File: src/rtl/mips_ctrl_pkg.sv
// Shared types and encodings for the multicycle MIPS-style controller:
// state enum, opcodes, datapath mux encodings and the per-state control decode.
package mips_ctrl_pkg;

    typedef enum logic [3:0] {
        S_IDLE   = 4'd0,
        S_FETCH  = 4'd1,
        S_DECODE = 4'd2,
        S_MEMADR = 4'd3,
        S_MEMRD  = 4'd4,
        S_MEMWB  = 4'd5,
        S_MEMWR  = 4'd6,
        S_EXEC   = 4'd7,
        S_ALUWB  = 4'd8,
        S_BRANCH = 4'd9,
        S_JUMP   = 4'd10
    } state_t;

    localparam logic [5:0] OP_RTYPE = 6'b000000;
    localparam logic [5:0] OP_LW    = 6'b100011;
    localparam logic [5:0] OP_SW    = 6'b101011;
    localparam logic [5:0] OP_BEQ   = 6'b000100;
    localparam logic [5:0] OP_J     = 6'b000010;

    localparam logic [1:0] ALUOP_ADD   = 2'b00;
    localparam logic [1:0] ALUOP_SUB   = 2'b01;
    localparam logic [1:0] ALUOP_FUNCT = 2'b10;

    localparam logic [1:0] SRCB_B       = 2'b00;
    localparam logic [1:0] SRCB_FOUR    = 2'b01;
    localparam logic [1:0] SRCB_IMM     = 2'b10;
    localparam logic [1:0] SRCB_IMM_SH2 = 2'b11;

    localparam logic [1:0] PCSRC_ALU    = 2'b00;
    localparam logic [1:0] PCSRC_ALUOUT = 2'b01;
    localparam logic [1:0] PCSRC_JUMP   = 2'b10;

    typedef struct packed {
        logic       pc_write;
        logic       pc_write_cond;
        logic       i_or_d;
        logic       mem_read;
        logic       mem_write;
        logic       mem_to_reg;
        logic       reg_dst;
        logic       reg_write;
        logic       alu_src_a;
        logic [1:0] alu_src_b;
        logic [1:0] alu_op;
        logic [1:0] pc_source;
    } ctrl_t;

    // Moore decode; the FETCH ready-qualified strobes are added in the top.
    function automatic ctrl_t state_ctrl(state_t s);
        ctrl_t c;
        c = '0;
        case (s)
            S_FETCH: begin
                c.mem_read  = 1'b1;
                c.alu_src_b = SRCB_FOUR;
                c.alu_op    = ALUOP_ADD;
                c.pc_source = PCSRC_ALU;
            end
            S_DECODE: c.alu_src_b = SRCB_IMM_SH2;
            S_MEMADR: begin
                c.alu_src_a = 1'b1;
                c.alu_src_b = SRCB_IMM;
            end
            S_MEMRD: begin
                c.mem_read = 1'b1;
                c.i_or_d   = 1'b1;
            end
            S_MEMWB: begin
                c.reg_write  = 1'b1;
                c.mem_to_reg = 1'b1;
            end
            S_MEMWR: begin
                c.mem_write = 1'b1;
                c.i_or_d    = 1'b1;
            end
            S_EXEC: begin
                c.alu_src_a = 1'b1;
                c.alu_src_b = SRCB_B;
                c.alu_op    = ALUOP_FUNCT;
            end
            S_ALUWB: begin
                c.reg_write = 1'b1;
                c.reg_dst   = 1'b1;
            end
            S_BRANCH: begin
                c.alu_src_a     = 1'b1;
                c.alu_src_b     = SRCB_B;
                c.alu_op        = ALUOP_SUB;
                c.pc_write_cond = 1'b1;
                c.pc_source     = PCSRC_ALUOUT;
            end
            S_JUMP: begin
                c.pc_write  = 1'b1;
                c.pc_source = PCSRC_JUMP;
            end
            default: c = '0;
        endcase
        return c;
    endfunction

    function automatic logic op_known(logic [5:0] op);
        return (op == OP_RTYPE) || (op == OP_LW) || (op == OP_SW) ||
               (op == OP_BEQ) || (op == OP_J);
    endfunction

endpackage

File: src/rtl/multicycle_controller.sv
// Multicycle MIPS-style control FSM: state register, next-state logic and a
// registered Moore output decoder, with optional memory-ready handshaking.
//
// state  | meaning
// IDLE   | post-reset, all controls off
// FETCH  | read instruction at PC, PC+4 on ready
// DECODE | register read, branch target precompute
// MEMADR | load/store address computation
// MEMRD  | data memory read, held until ready
// MEMWB  | write loaded data to rt
// MEMWR  | data memory write, held until ready
// EXEC   | R-type ALU operation
// ALUWB  | write ALU result to rd
// BRANCH | beq compare, conditional PC load
// JUMP   | unconditional PC load from jump target
module multicycle_controller #(
    parameter int unsigned MEM_HANDSHAKE = 1
) (
    input  logic       clk,
    input  logic       rst_n,
    input  logic [5:0] Op,
    input  logic       mem_ready,
    output logic       PCWrite,
    output logic       PCWriteCond,
    output logic       IorD,
    output logic       MemRead,
    output logic       MemWrite,
    output logic       IRWrite,
    output logic       MemtoReg,
    output logic       RegDst,
    output logic       RegWrite,
    output logic       ALUSrcA,
    output logic [1:0] ALUSrcB,
    output logic [1:0] ALUOp,
    output logic [1:0] PCSource,
    output logic       illegal_op,
    output logic [3:0] state
);
    import mips_ctrl_pkg::*;

    state_t state_q;
    state_t state_nxt;
    ctrl_t  ctrl_q;
    logic   illegal_q;
    logic   ready;
    logic   in_fetch;

    assign ready    = (MEM_HANDSHAKE == 0) ? 1'b1 : mem_ready;
    assign in_fetch = (state_q == S_FETCH);

    always_comb begin
        state_nxt = state_q;
        case (state_q)
            S_IDLE:   state_nxt = S_FETCH;
            S_FETCH:  if (ready) state_nxt = S_DECODE;
            S_DECODE: begin
                case (Op)
                    OP_LW, OP_SW: state_nxt = S_MEMADR;
                    OP_RTYPE:     state_nxt = S_EXEC;
                    OP_BEQ:       state_nxt = S_BRANCH;
                    OP_J:         state_nxt = S_JUMP;
                    default:      state_nxt = S_FETCH;
                endcase
            end
            // Anything other than a store is treated as a read: reads have no side effect.
            S_MEMADR: state_nxt = (Op == OP_SW) ? S_MEMWR : S_MEMRD;
            S_MEMRD:  if (ready) state_nxt = S_MEMWB;
            S_MEMWR:  if (ready) state_nxt = S_FETCH;
            S_EXEC:   state_nxt = S_ALUWB;
            S_MEMWB, S_ALUWB, S_BRANCH, S_JUMP: state_nxt = S_FETCH;
            default:  state_nxt = S_IDLE;
        endcase
    end

    always_ff @(posedge clk or negedge rst_n) begin
        if (!rst_n) begin
            state_q   <= S_IDLE;
            ctrl_q    <= '0;
            illegal_q <= 1'b0;
        end else begin
            state_q   <= state_nxt;
            ctrl_q    <= state_ctrl(state_nxt);
            illegal_q <= (state_q == S_DECODE) && !op_known(Op);
        end
    end

    // IR load and PC+4 fire only on the accepting FETCH cycle.
    assign IRWrite     = in_fetch & ready;
    assign PCWrite     = ctrl_q.pc_write | (in_fetch & ready);
    assign PCWriteCond = ctrl_q.pc_write_cond;
    assign IorD        = ctrl_q.i_or_d;
    assign MemRead     = ctrl_q.mem_read;
    assign MemWrite    = ctrl_q.mem_write;
    assign MemtoReg    = ctrl_q.mem_to_reg;
    assign RegDst      = ctrl_q.reg_dst;
    assign RegWrite    = ctrl_q.reg_write;
    assign ALUSrcA     = ctrl_q.alu_src_a;
    assign ALUSrcB     = ctrl_q.alu_src_b;
    assign ALUOp       = ctrl_q.alu_op;
    assign PCSource    = ctrl_q.pc_source;
    assign illegal_op  = illegal_q;
    assign state       = state_q;

endmodule

File: config.mk
export PLATFORM = ihp-sg13g2
export DESIGN_NAME = multicycle_controller
export DESIGN_NICKNAME = d
export VERILOG_FILES = /design/src/rtl/mips_ctrl_pkg.sv /design/src/rtl/multicycle_controller.sv
export SDC_FILE = /design/constraint.sdc
export NUM_CORES = 1
export LEC_CHECK = 0
export ABC_AREA = 1
export ABC_CLOCK_PERIOD_IN_PS = 1200
export BUFFER_PORTS_ARGS = -buffer_cell sg13g2_buf_2
export CORE_MARGIN = 20
export CORE_UTILIZATION = 37
export DETAILED_ROUTE_END_ITERATION = 8
export PLACE_DENSITY = 0.69
export SLEW_MARGIN = 25
export SYNTH_ARGS = -nofsm -noshare
export SYNTH_HDL_FRONTEND = slang
export SYNTH_SLANG_ARGS = --single-unit
File: constraint.sdc
create_clock -name clk -period 1.2 [get_ports clk]
set_input_delay 0.24 -clock clk [delete_from_list [all_inputs] [get_ports clk]]
set_output_delay 0.24 -clock clk [all_outputs]
set_load 0.02 [all_outputs]
# Word level (Yosys, flattened, before mapping)
# Cells that the tools add are included.
totals:
  output_inout_bits: 21
  reg_bits: 20
  inputBits: 9
classes:
  reduce_logical: 14
  bitwise_logic: 2
  n_mux: 18
  eq_ne: 24
op_table:
  columns: ["operator", "count"]
  rows:
  - ["4-bit by 3-bit equality test with 1-bit output (second input constant)", 8]
  - ["4-bit case mux with 7 select lines", 1]
  - ["4-bit equality test (second input constant)", 6]
  - ["4-bit by 2-bit equality test with 1-bit output (second input constant)", 4]
  - ["4-bit case mux with 4 select lines", 1]
  - ["6-bit equality test (second input constant)", 2]
  - ["4-bit 2-to-1 mux", 3]
  - ["1-bit 2-to-1 mux", 9]
  - ["4-bit by 1-bit equality test with 1-bit output (second input constant)", 2]
  - ["2-bit case mux with 2 select lines", 2]
  - ["2-bit OR reduction", 4]
  - ["6-bit by 2-bit equality test with 1-bit output (second input constant)", 1]
  - ["6-bit by 3-bit equality test with 1-bit output (second input constant)", 1]
  - ["6-bit zero test", 1]
  - ["2-bit case mux with 3 select lines", 1]
  - ["5-bit OR reduction", 1]
  - ["4-bit zero test", 1]
  - ["1-bit logical OR", 4]
  - ["3-bit OR reduction", 1]
  - ["2-bit 2-to-1 mux", 1]
  - ["1-bit AND", 1]
  - ["1-bit logical AND", 1]
  - ["1-bit zero test", 1]
  - ["1-bit OR", 1]

# Depth between registers and ports, before layout
# Gate-level depths: netlist (run 1).
depth:
  depth_word: 7
  depth_mapped: 11

# Worst setup path after synthesis (run 1)
# Ideal clock, no wire load.
synth_path:
  kind: "reg-to-reg"
  start: "register state_q[0] (netlist: state[0])"
  end: "register ctrl_q, in the netlist ALUSrcA"
  required_ns: 1.080
  t_arrival_ns: 0.902
  setup_ns: 0.120
  setup_slack_ns: 0.178
  path_buffers: 0
  stages_incl_launch_ff: 11
  cell_sequence: "dfrbpq_1 > inv_2 > nor2_2 > nand2_1 > nor2_2 > nor2_2 > nand2_1 > nor2_2 > inv_2 > nand3_1 > nand2_1"
synth_between:
  elab_chain_cells: 6
  word_cells_on_any_way: 21
  classes_between: "eq/ne (13); mux (5); reduce/logical (3)"
synth_rtl:
  columns: ["item", "line_no", "source"]
  rows:
  - ["from (decl)", "multicycle_controller.sv:41", "state_t state_q;"]
  - ["from (signal assigned)", "multicycle_controller.sv:81", "state_q <= state_nxt;"]
  - ["4-bit by 3-bit equality test with 1-bit output (tied with other cells)", "multicycle_controller.sv:53", "case (state_q)"]
  - ["5-bit OR reduction (no source line)", null, null]
  - ["4-bit case mux with 7 select lines (*)", "multicycle_controller.sv:53", null]
  - ["named net state_nxt[1]", "multicycle_controller.sv:42", "state_t state_nxt;"]
  - ["4-bit equality test (tied with other cells)", "mips_ctrl_pkg.sv:57", "case (s)"]
  - ["3-bit OR reduction (no source line) (*)", null, null]
  - ["1-bit 2-to-1 mux (*)", "mips_ctrl_pkg.sv:57", null]
  - ["to (signal assigned)", "multicycle_controller.sv:82", "ctrl_q <= state_ctrl(state_nxt);"]
  - ["to (decl)", "multicycle_controller.sv:43", "ctrl_t ctrl_q;"]
# The timed path passes the listed nets; every way through them passes the cells marked *.

# Worst setup path in the final report (run 1)
layout_path:
  start: "register state_q[0] (netlist: state[0])"
  end: "output port IRWrite"
layout_between:
  elab_chain_cells: 2
layout_rtl:
  columns: ["item", "line_no", "source"]
  rows:
  - ["4-bit by 1-bit equality test with 1-bit output", "multicycle_controller.sv:49", "assign in_fetch = (state_q == S_FETCH);"]
  - ["1-bit AND", "multicycle_controller.sv:88", "assign IRWrite = in_fetch & ready;"]
  - ["to (decl)", "multicycle_controller.sv:28", "output logic IRWrite,"]
# No other way between the ends.

==> key figures, run 1 <==
Outcome
  • Outcome: finished, final reports clean

Finish
  • Antenna cell count: 0
  • Most common cell after layout, fill and taps aside: buf_2
  • Share of post-route cells with drive strength above 1: 48.2%
  • Area Overhead vs Synth: 24.7%
  • Post-layout util: 49.7%
  • Most frequent cells in the layout: buf_2, nand2_1, dfrbpq_1
  • Post-layout net count: 149
  • Finished Cell Area: 1930 um2
  • Fillers: 245

STA
  • Fmax: 896 MHz
  • Min Tclk post-route: 1120 ps
  • Worst setup margin: 83.5 ps
  • Pins over their fanout limit: 0
  • Worst Tran Pin Value: 193 ps
  • Relative slew slack: 92.3%
  • Unrepaired setup endpoints after global routing: yes
  • Period utilization: 93.0%
  • Setup-failing EPs final: 0
  • Max-slew violations: 0
  • Endpoints failing hold: 0
  • Final Skew: 10.6 ps

Yosys
  • Post-Syn Nets: 106
  • Syn avg cell area: 16.0 um2
  • Cells after Synth: 97
  • YS warnings: 1
  • Synth cell types: 20
  • Largest area contributor in the netlist: dfrbpq_1
  • Cell Area, Synth: 1550 um2
  • Sequential area share after synthesis: 53.7%
  • #FFs+latches synth: 17
  • Synth top area cells: dfrbpq_1, nand2_1, nor2_2, nand2_2, nor2b_2
  • Synth top area share: 53.7%

CTS
  • Clk Latency, worst-skew pair: 190 ps
  • Clock sink total: 17
  • H-tree Lvls: 2
  • CTS tree: built
  • Clock slew at reported path FFs: 60 ps
  • Maximum buffer depth of the clock tree: 2
  • Root buffer cell: buf_2
  • Hold-fix buffers, CTS: 0
  • CTS Buf Count: 5

Flow run
  • Max_cap viols: 0

Setup path
  • CP peak stage delay: 230 ps
  • Crit end category: output pin
  • Critical-path top delay cell: dfrbpq_2
  • Critical path buffer and inverter count: 3
  • CP Class: register to output pin
  • Setup crit start kind: register
  • Critical Path Most Common Cell: nor2_2
  • Worst Path Required: 960 ps
  • CP top delay family: buffers and inverters
  • Critical-path maximum fanout: 6
  • CP Cell Sequence: inv_2 > nor2_2 > nand2_1 > nor2_2 > buf_1 > buf_2
  • Arrival time worst endpoint: 880 ps
  • Register-to-register setup slack: 110 ps

Global routing
  • Largest net degree at the start of global routing: 9
  • Global route overflow: 0
  • Vias in the first global route: 714
  • GRT Util Overall: 3.93%
  • Global-route wire length before repair: 4.52 mm
  • Initial antenna violation count: 0

Hold path
  • Min-Delay Path Class: input pin to asynchronous set/reset pin

Pwr
  • PwrDens: 1070 nW/um2
  • Leak: 130 nW
  • Total Power: 2.07 mW
  • Peak VDD IR: 12,100 uV

Route
  • DRT Pass-1 Iters: 2
  • Routed Antenna Nets: 0
  • WL final: 2.92 mm
  • DR vias/cell: 5.03
  • Total vias in the final route: 709
  • Initial drt markers: 34
  • DRC errors left: 0
  • Wirelength per Cell: 20.7 um

Floorplanning
  • Num ports: 30
  • Die area: 11,000 um2
  • Core outline area: 3890 um2
  • Die Y: 105 um
  • Tap Cells: 0
  • Initial core utilization: 39.9%
  • Die X-Extent: 105 um
  • Site Rows: 16

Placement
  • Gpl congestion: 0.532
  • DP HPWL: 2.37 mm
  • Placed Area: 1810 um2
  • Port bufs: 29
  • DP Worst Slack: 130 ps
sequential cells by signal, summed over array words and instances (netlist names):
name         count
state            4
ALUSrcB          2
ALUOp            1
ALUSrcA          1
IorD             1
MemRead          1
MemWrite         1
MemtoReg         1
PCSource         1
PCWriteCond      1
RegDst           1
RegWrite         1
illegal_op       1
per-stage QoR:
stage / setup TNS (ps) / hold WS [ps] / std cells
floorplan: 0 / 337 / 97
global placement: 0 / 420 / 126
detailed placement: 0 / 416 / 126
CTS: 0 / 261 / 134
global route: -20.6 / 249 / 141
finish: 0 / 269 / 141
routing by layer:
layer / wire length, um / vias to the layer above / GRT usage [%]
Metal4: 2 / 0 / 0
Metal1: - / 396 / -
Metal5: 0 / - / 0
Metal3: 1190 / 2 / 5.67
Metal2: 1720 / 311 / 10.8
cell usage after synthesis, drive strengths merged:
library cell	count
and2	1
nor3	3
nand2b	2
and3	1
nor2b	7
nor2	18
dfrbpq	17
o21ai	2
nand3	4
buf	2
or2	1
inv	11
a21oi	3
nand2	25
timing repair:
item                                   4_1_cts  5_1_grt
pin swaps                                    0        2
endpoints found under the hold margin        0        0
resized for setup                            2        2
cloned                                       0        0
setup buffers                                0        7
setup endpoints to repair                    1        1
final cells by class:
class | instances | area (um2) | share of cell area (%)
Multi-Input combinational cell | 67 | 630 | 32.6
Sequential cell | 17 | 840 | 43.4
Timing Repair Buffer | 38 | 328 | 17.0
Inverter | 11 | 74.4 | 3.85
Clock buffer | 5 | 45.4 | 2.35
Clock inverter | 3 | 16.3 | 0.844
cell families after synthesis:
kind of cell | after synthesis | share of synthesized area (%)
and+or+nand+nor | 62 | 37.3
DFF | 17 | 53.7
AOI/OAI and AO/OA | 5 | 3.27
buffers and inverters | 13 | 5.73
where the power goes:
group,switching (mW),internal [mW]
sequential,0.0565,0.999
clock,0.127,0.0902
combinational,0.478,0.323
final timing paths:
check,depth (start not counted),end,start
setup / recovery,6,IRWrite,state[0]
min in group clk,3,MemtoReg,mem_ready
setup reg to reg,9,ALUSrcB[1],state[1]
max in group asynchronous,2,MemRead,rst_n
hold reg to reg,3,MemtoReg,state[1]
hold / removal,1,ALUOp[1],rst_n
No activity file was read; power rests on OpenSTA's default activity.
==> inputs of run 2 (changes only) <==
==> constraint.sdc (replaced) <==
create_clock -name clk -period 1.2 [get_ports clk]
set_input_delay 0.06 -clock clk [delete_from_list [all_inputs] [get_ports clk]]
set_output_delay 0.06 -clock clk [all_outputs]
set_load 0.02 [all_outputs]
==> run 2 against run 1 <==
Clock skew is 4.5 ps lower; maximum frequency is 5.6% higher; clock power rose by 2%.
==> key figures, run 2 (synthesis gave the netlist of run 1 again) <==
CTS
  • Clock sink total: 17 (unchanged)
  • Root buffer cell: buf_2
  • Post-CTS sizing: 0 (-2)
  • CTS Buf Count: 5 (unchanged)
  • Clock slew at reported path FFs: 60 ps (about the same)
  • CTS tree: built
  • Hold-fix buffers, CTS: 0 (unchanged)
  • Setup Fix Bufs, Post-CTS: 0 (unchanged)
  • Maximum buffer depth of the clock tree: 2 (unchanged)
  • Clk Latency, worst-skew pair: 180 ps (about the same)
  • H-tree Lvls: 2 (unchanged)

STA
  • Worst Tran Pin Value: 232 ps (+38.4 ps)
  • Pins over their fanout limit: 0 (unchanged)
  • Max-slew violations: 0 (unchanged)
  • Fmax: 946 MHz (+5.6%)
  • Post-Route Setup TNS: 0 ps (unchanged)
  • Unrepaired setup endpoints after global routing: no
  • Min Tclk post-route: 1060 ps (-59.4 ps)
  • Setup-failing EPs final: 0 (unchanged)
  • Min Hold Slack: 57.3 ps (-212 ps)
  • Relative slew slack: 90.8% (-1.5 points)
  • Final Skew: 6.06 ps (-4.53 ps)
  • Period utilization: 88.1% (-4.9 points)
  • Endpoints failing hold: 0 (unchanged)

Global routing
  • Global-route wire length before repair: 4.72 mm (+4.3%)
  • Grt Metal4 use: 0% (unchanged)
  • Vias in the first global route: 695 (-2.7%)
  • Largest net degree at the start of global routing: 9 (unchanged)
  • Initial antenna violation count: 0 (unchanged)
  • Metal2 Usage GRT: 11.5% (+0.72 points)
  • Metal3 Usage GRT: 5.67% (unchanged)
  • Global route overflow: 0 (unchanged)
  • GRT Util Overall: 4.09% (+0.15 points)
  • Gr busiest metal: Metal2

Floorplanning
  • Die X-Extent: 105 um (unchanged)
  • Initial core utilization: 39.9% (unchanged)
  • Die area: 11,000 um2 (unchanged)
  • Site Rows: 16 (unchanged)
  • Die Y: 105 um (unchanged)
  • Num ports: 30 (unchanged)
  • Tap Cells: 0 (unchanged)
  • Core outline area: 3890 um2 (unchanged)

Placement
  • Port bufs: 29 (unchanged)
  • Gpl congestion: 0.530 (-0.43%)
  • DP HPWL: 2.41 mm (+1.9%)
  • Placed Area: 1810 um2 (unchanged)

Route
  • WL final: 2.89 mm (-1.0%)
  • Wirelength per Cell: 21.5 um (+4.1%)
  • DRT Pass-1 Iters: 4 (+2)
  • Initial drt markers: 42 (+24%)
  • Total vias in the final route: 657 (-7.3%)
  • Routed Antenna Nets: 0 (unchanged)
  • DR vias/cell: 4.90 (-2.5%)
  • DRC errors left: 0 (unchanged)

Setup path
  • Critical-path maximum fanout: 8 (+2)
  • Crit end category: register
  • Register-to-register setup slack: 140 ps (+30 ps)
  • Arrival time worst endpoint: 1120 ps (+240 ps)
  • CP Class: register to register
  • Worst Path Required: 1260 ps (+300 ps)
  • Setup crit start kind: register

Finish
  • Fillers: 258 (+5.3%)
  • Area Overhead vs Synth: 21.1%
  • Most frequent cells in the layout: buf_2, nand2_1, dfrbpq_1
  • Share of post-route cells with drive strength above 1: 48.5% (+0.28 points)
  • Number of flip-flops in the largest register: 4 (unchanged)
  • Post-layout net count: 142 (-4.7%)
  • Most common cell after layout, fill and taps aside: buf_2
  • Antenna cell count: 0 (unchanged)
  • Storage element area: 835 um2 (-0.65%)
  • Finished Cell Area: 1880 um2 (-2.9%)
  • Area of the multi-input gates: 630 um2 (unchanged)

Pwr
  • PwrDens: 1070 nW/um2 (about the same)
  • Peak VDD IR: 4180 uV (-65%)
  • Leak: 131 nW (+1.1%)

Flow run
  • Max_cap viols: 0 (unchanged)

Hold path
  • Min-Delay Path Class: input pin to asynchronous set/reset pin

Outcome
  • Outcome: finished, final reports clean
run 2: cell types whose count changed in the layout (fill, tap and decap cells not counted), sizes merged:
cell  previous run  this run
buf             43        36
run 2: per-stage QoR:
stage / std cells / util, % / power (mW) / setup WS, ps
final: 134 / 48.3 / 2.01 / 143
after global routing: 134 / 48.3 / 2.15 / 11.0
after CTS: 134 / 48.2 / 2.04 / 127
after detailed placement: 126 / 46.6 / 1.82 / 157
after global placement: 126 / 46.6 / 1.81 / 145
after floorplan: 97 / - / 1.57 / 178
run 2: layout make-up:
class | count | share of cell area (%)
inverters | 11 | 3.96
repair buffers | 31 | 14.8
flip-flops and latches | 17 | 44.4
multi-input cells | 67 | 33.5
clock buffers | 5 | 2.42
clock inverters | 3 | 0.870
run 2: metal layers:
layer	vias to the layer above	wire length, um
Metal5	-	0
Metal4	0	14
Metal3	4	1170
Metal2	273	1700
Metal1	380	-
run 2: power breakdown:
group,switching (mW),internal (mW),total [mW]
logic,0.438,0.286,0.724
clock network,0.131,0.0903,0.221
registers,0.0764,0.993,1.07
run 2: critical path, stage by stage (launching register included):
cell	delay, ps
dfrbpq_1	280
nor2b_2	150
nand2_2	80
inv_4	40
nor2b_2	100
nor2_2	70
inv_2	50
nand3_1	110
nand2_1	60
run 2: worst paths after layout:
check | endpoint | cells after the start | start
min in group clk | MemtoReg | 3 | mem_ready
setup reg to reg | ALUSrcA | 8 | state[1]
setup / recovery | ALUSrcA | 8 | state[1]
max in group asynchronous | RegWrite | 2 | rst_n
hold / removal | PCWriteCond | 1 | rst_n
hold reg to reg | RegDst | 2 | state[0]
==> inputs of run 3 (changes only) <==
--- a/config.mk
+++ b/config.mk
@@ -14,2 +14,3 @@
 export PLACE_DENSITY = 0.69
+export RECOVER_POWER = 50
 export SLEW_MARGIN = 25
==> constraint.sdc (replaced) <==
create_clock -name clk -period 1.2 [get_ports clk]
set_input_delay 0.24 -clock clk [delete_from_list [all_inputs] [get_ports clk]]
set_output_delay 0.24 -clock clk [all_outputs]
set_load 0.02 [all_outputs]
==> run 3 against run 2 <==
Clock skew up 4.6 ps; largest cell class unchanged; non-clock buffer count up 7; highest routed layer unchanged; first-iteration DRC count down 33%; combinational power up 9.8%; utilization up 1.2 points; wire length up 0.83%; critical endpoint is now IRWrite; register-to-register slack worse by 30 ps; design area up 2.5%.
==> key figures, run 3 (synthesis gave the netlist of run 1 again) <==
Outcome
  • Outcome: finished, final reports clean

Global routing
  • Global-route wire length before repair: 4.52 mm (-4.1%)
  • Initial antenna violation count: 0 (unchanged)
  • Metal2 Usage GRT: 10.8% (-0.72 points)
  • Vias in the first global route: 714 (+2.7%)
  • Largest net degree at the start of global routing: 9 (unchanged)
  • Global route overflow: 0 (unchanged)
  • Gr busiest metal: Metal2
  • Metal3 Usage GRT: 5.67% (unchanged)
  • GRT Util Overall: 3.93% (-0.15 points)
  • Grt Metal4 use: 0% (unchanged)

Finish
  • Antenna cell count: 0 (unchanged)
  • Number of flip-flops in the largest register: 4 (unchanged)
  • Most common cell after layout, fill and taps aside: buf_2
  • Post-layout net count: 149 (+4.9%)
  • Area Overhead vs Synth: 24.1%
  • Share of post-route cells with drive strength above 1: 44.7% (-3.8 points)
  • Most frequent cells in the layout: buf_2, nand2_1, buf_1
  • Fin cells: 141 (+5.2%)
  • Finished Cell Area: 1930 um2 (+2.5%)

Floorplanning
  • Site Rows: 16 (unchanged)
  • Die area: 11,000 um2 (unchanged)
  • Num ports: 30 (unchanged)
  • Core outline area: 3890 um2 (unchanged)
  • Die X-Extent: 105 um (unchanged)
  • Die Y: 105 um (unchanged)
  • Initial core utilization: 39.9% (unchanged)
  • Tap Cells: 0 (unchanged)

Placement
  • Port bufs: 29 (unchanged)
  • Placed Area: 1810 um2 (unchanged)
  • Gpl congestion: 0.532 (+0.43%)
  • Inst Count DP: 126 (unchanged)
  • DP HPWL: 2.37 mm (-1.8%)

STA
  • Unrepaired setup endpoints after global routing: yes
  • Min Tclk post-route: 1120 ps (+58.9 ps)
  • Fmax: 896 MHz (-5.3%)
  • Worst Tran Pin Value: 193 ps (-38.2 ps)
  • Final Skew: 10.7 ps (+4.64 ps)
  • Setup-failing EPs final: 0 (unchanged)
  • Max-slew violations: 0 (unchanged)
  • Period utilization: 93.0% (+4.9 points)
  • Relative slew slack: 92.3% (+1.5 points)
  • Pins over their fanout limit: 0 (unchanged)
  • Endpoints failing hold: 0 (unchanged)

Pwr
  • Leak: 130 nW (-0.77%)
  • Peak VDD IR: 12,000 uV (+190%)
  • PwrDens: 1070 nW/um2 (about the same)

CTS
  • H-tree Lvls: 2 (unchanged)
  • Hold-fix buffers, CTS: 0 (unchanged)
  • Clock slew at reported path FFs: 60 ps (about the same)
  • CTS tree: built
  • CTS Buf Count: 5 (unchanged)
  • Maximum buffer depth of the clock tree: 2 (unchanged)
  • Clk Latency, worst-skew pair: 190 ps (about the same)
  • Root buffer cell: buf_2
  • Clock sink total: 17 (unchanged)

Setup path
  • CP Cell Sequence: inv_2 > nor2_2 > nand2_1 > nor2_2 > buf_1 > buf_2
  • Critical Path Most Common Cell: nor2_2
  • Setup crit start kind: register
  • Critical-path top delay cell: dfrbpq_2
  • CP top delay family: buffers and inverters
  • CP Class: register to output pin
  • Worst Path Required: 960 ps (-300 ps)
  • Critical-path maximum fanout: 6 (-2)
  • CP peak stage delay: 230 ps (-50 ps)
  • Critical path buffer and inverter count: 3 (+1)
  • Arrival time worst endpoint: 880 ps (-240 ps)
  • Crit end category: output pin

Route
  • DRT Pass-1 Iters: 2 (-2)
  • DR vias/cell: 5.04 (+2.8%)
  • Initial drt markers: 28 (-33%)
  • WL final: 2.91 mm (+0.83%)
  • Total vias in the final route: 711 (+8.2%)
  • DRC errors left: 0 (unchanged)
  • Routed Antenna Nets: 0 (unchanged)
  • Wirelength per Cell: 20.6 um (-4.2%)

Hold path
  • Min-Delay Path Class: input pin to register

Flow run
  • Max_cap viols: 0 (unchanged)
run 3: cell count changes in the layout (fill, tap and decap cells not counted):
| cell | change |
|---|---|
| buf_1 | +12 |
| buf_2 | -5 |
| dfrbpq_1 | -3 |
| dfrbpq_2 | +3 |
run 3: area by class of cell:
cell class | instances | area [um2]
timing repair buffer | 38 | 319
sequential | 17 | 840
fill | 245 | 1970
multi-input combinational | 67 | 630
inverter | 11 | 74.4
clock buffer | 5 | 45.4
clock inverter | 3 | 16.3
run 3: repair_timing:
| item | 4_1_cts | 5_1_grt |
|---|---|---|
| hold endpoints to repair | 0 | 0 |
| setup endpoints to repair | 1 | 1 |
| pin swaps | 0 | 2 |
| resized for setup | 2 | 2 |
| setup buffers | 0 | 7 |
run 3: per-layer routing:
metal / share of wire, % / wire, um
Metal5: 0 / 0
Metal4: 0.069 / 2
Metal3: 41 / 1190
Metal2: 59 / 1720
run 3: worst reg2reg max path: stages, from the launching register on:
cell and delay, ps:
dfrbpq_2 220, buf_1 120, nor2b_2 130, nand2_2 70, inv_4 40, nor2b_2 100
nor2_2 70, inv_2 50, nand3_1 110, nand2_1 50
run 3: stage by stage:
step           setup WS, ps  util (%)  TNS [ps]  total power, mW  hold slack (ps)
6_report               84.1      49.5         0             2.07              281
3_5_place_dp            130      46.6         0             1.82              416
3_3_place_gp            149      46.6         0             1.81              420
2_1_floorplan           178         -         0             1.57              337
5_1_grt               -14.1      49.5     -20.6             2.19              279
4_1_cts                1.83      48.3         0             2.03              261
run 3: where the power goes:
part,internal [mW],total (mW),switching (mW)
combinational,0.317,0.795,0.478
sequential,0.999,1.06,0.0559
clock,0.0902,0.217,0.127
run 3: final timing paths:
path / from / end / slack, ps / depth (start not counted)
worst max-delay path: state[0] / IRWrite / 80 / 6
worst min-delay path: mem_ready / MemtoReg / 280 / 3
worst max register to register: state[1] / ALUSrcB[1] / 110 / 9
worst min register to register: state[1] / MemtoReg / 410 / 3
max in group asynchronous: rst_n / MemRead / 610 / 2
min in group asynchronous: rst_n / ALUOp[1] / 330 / 1
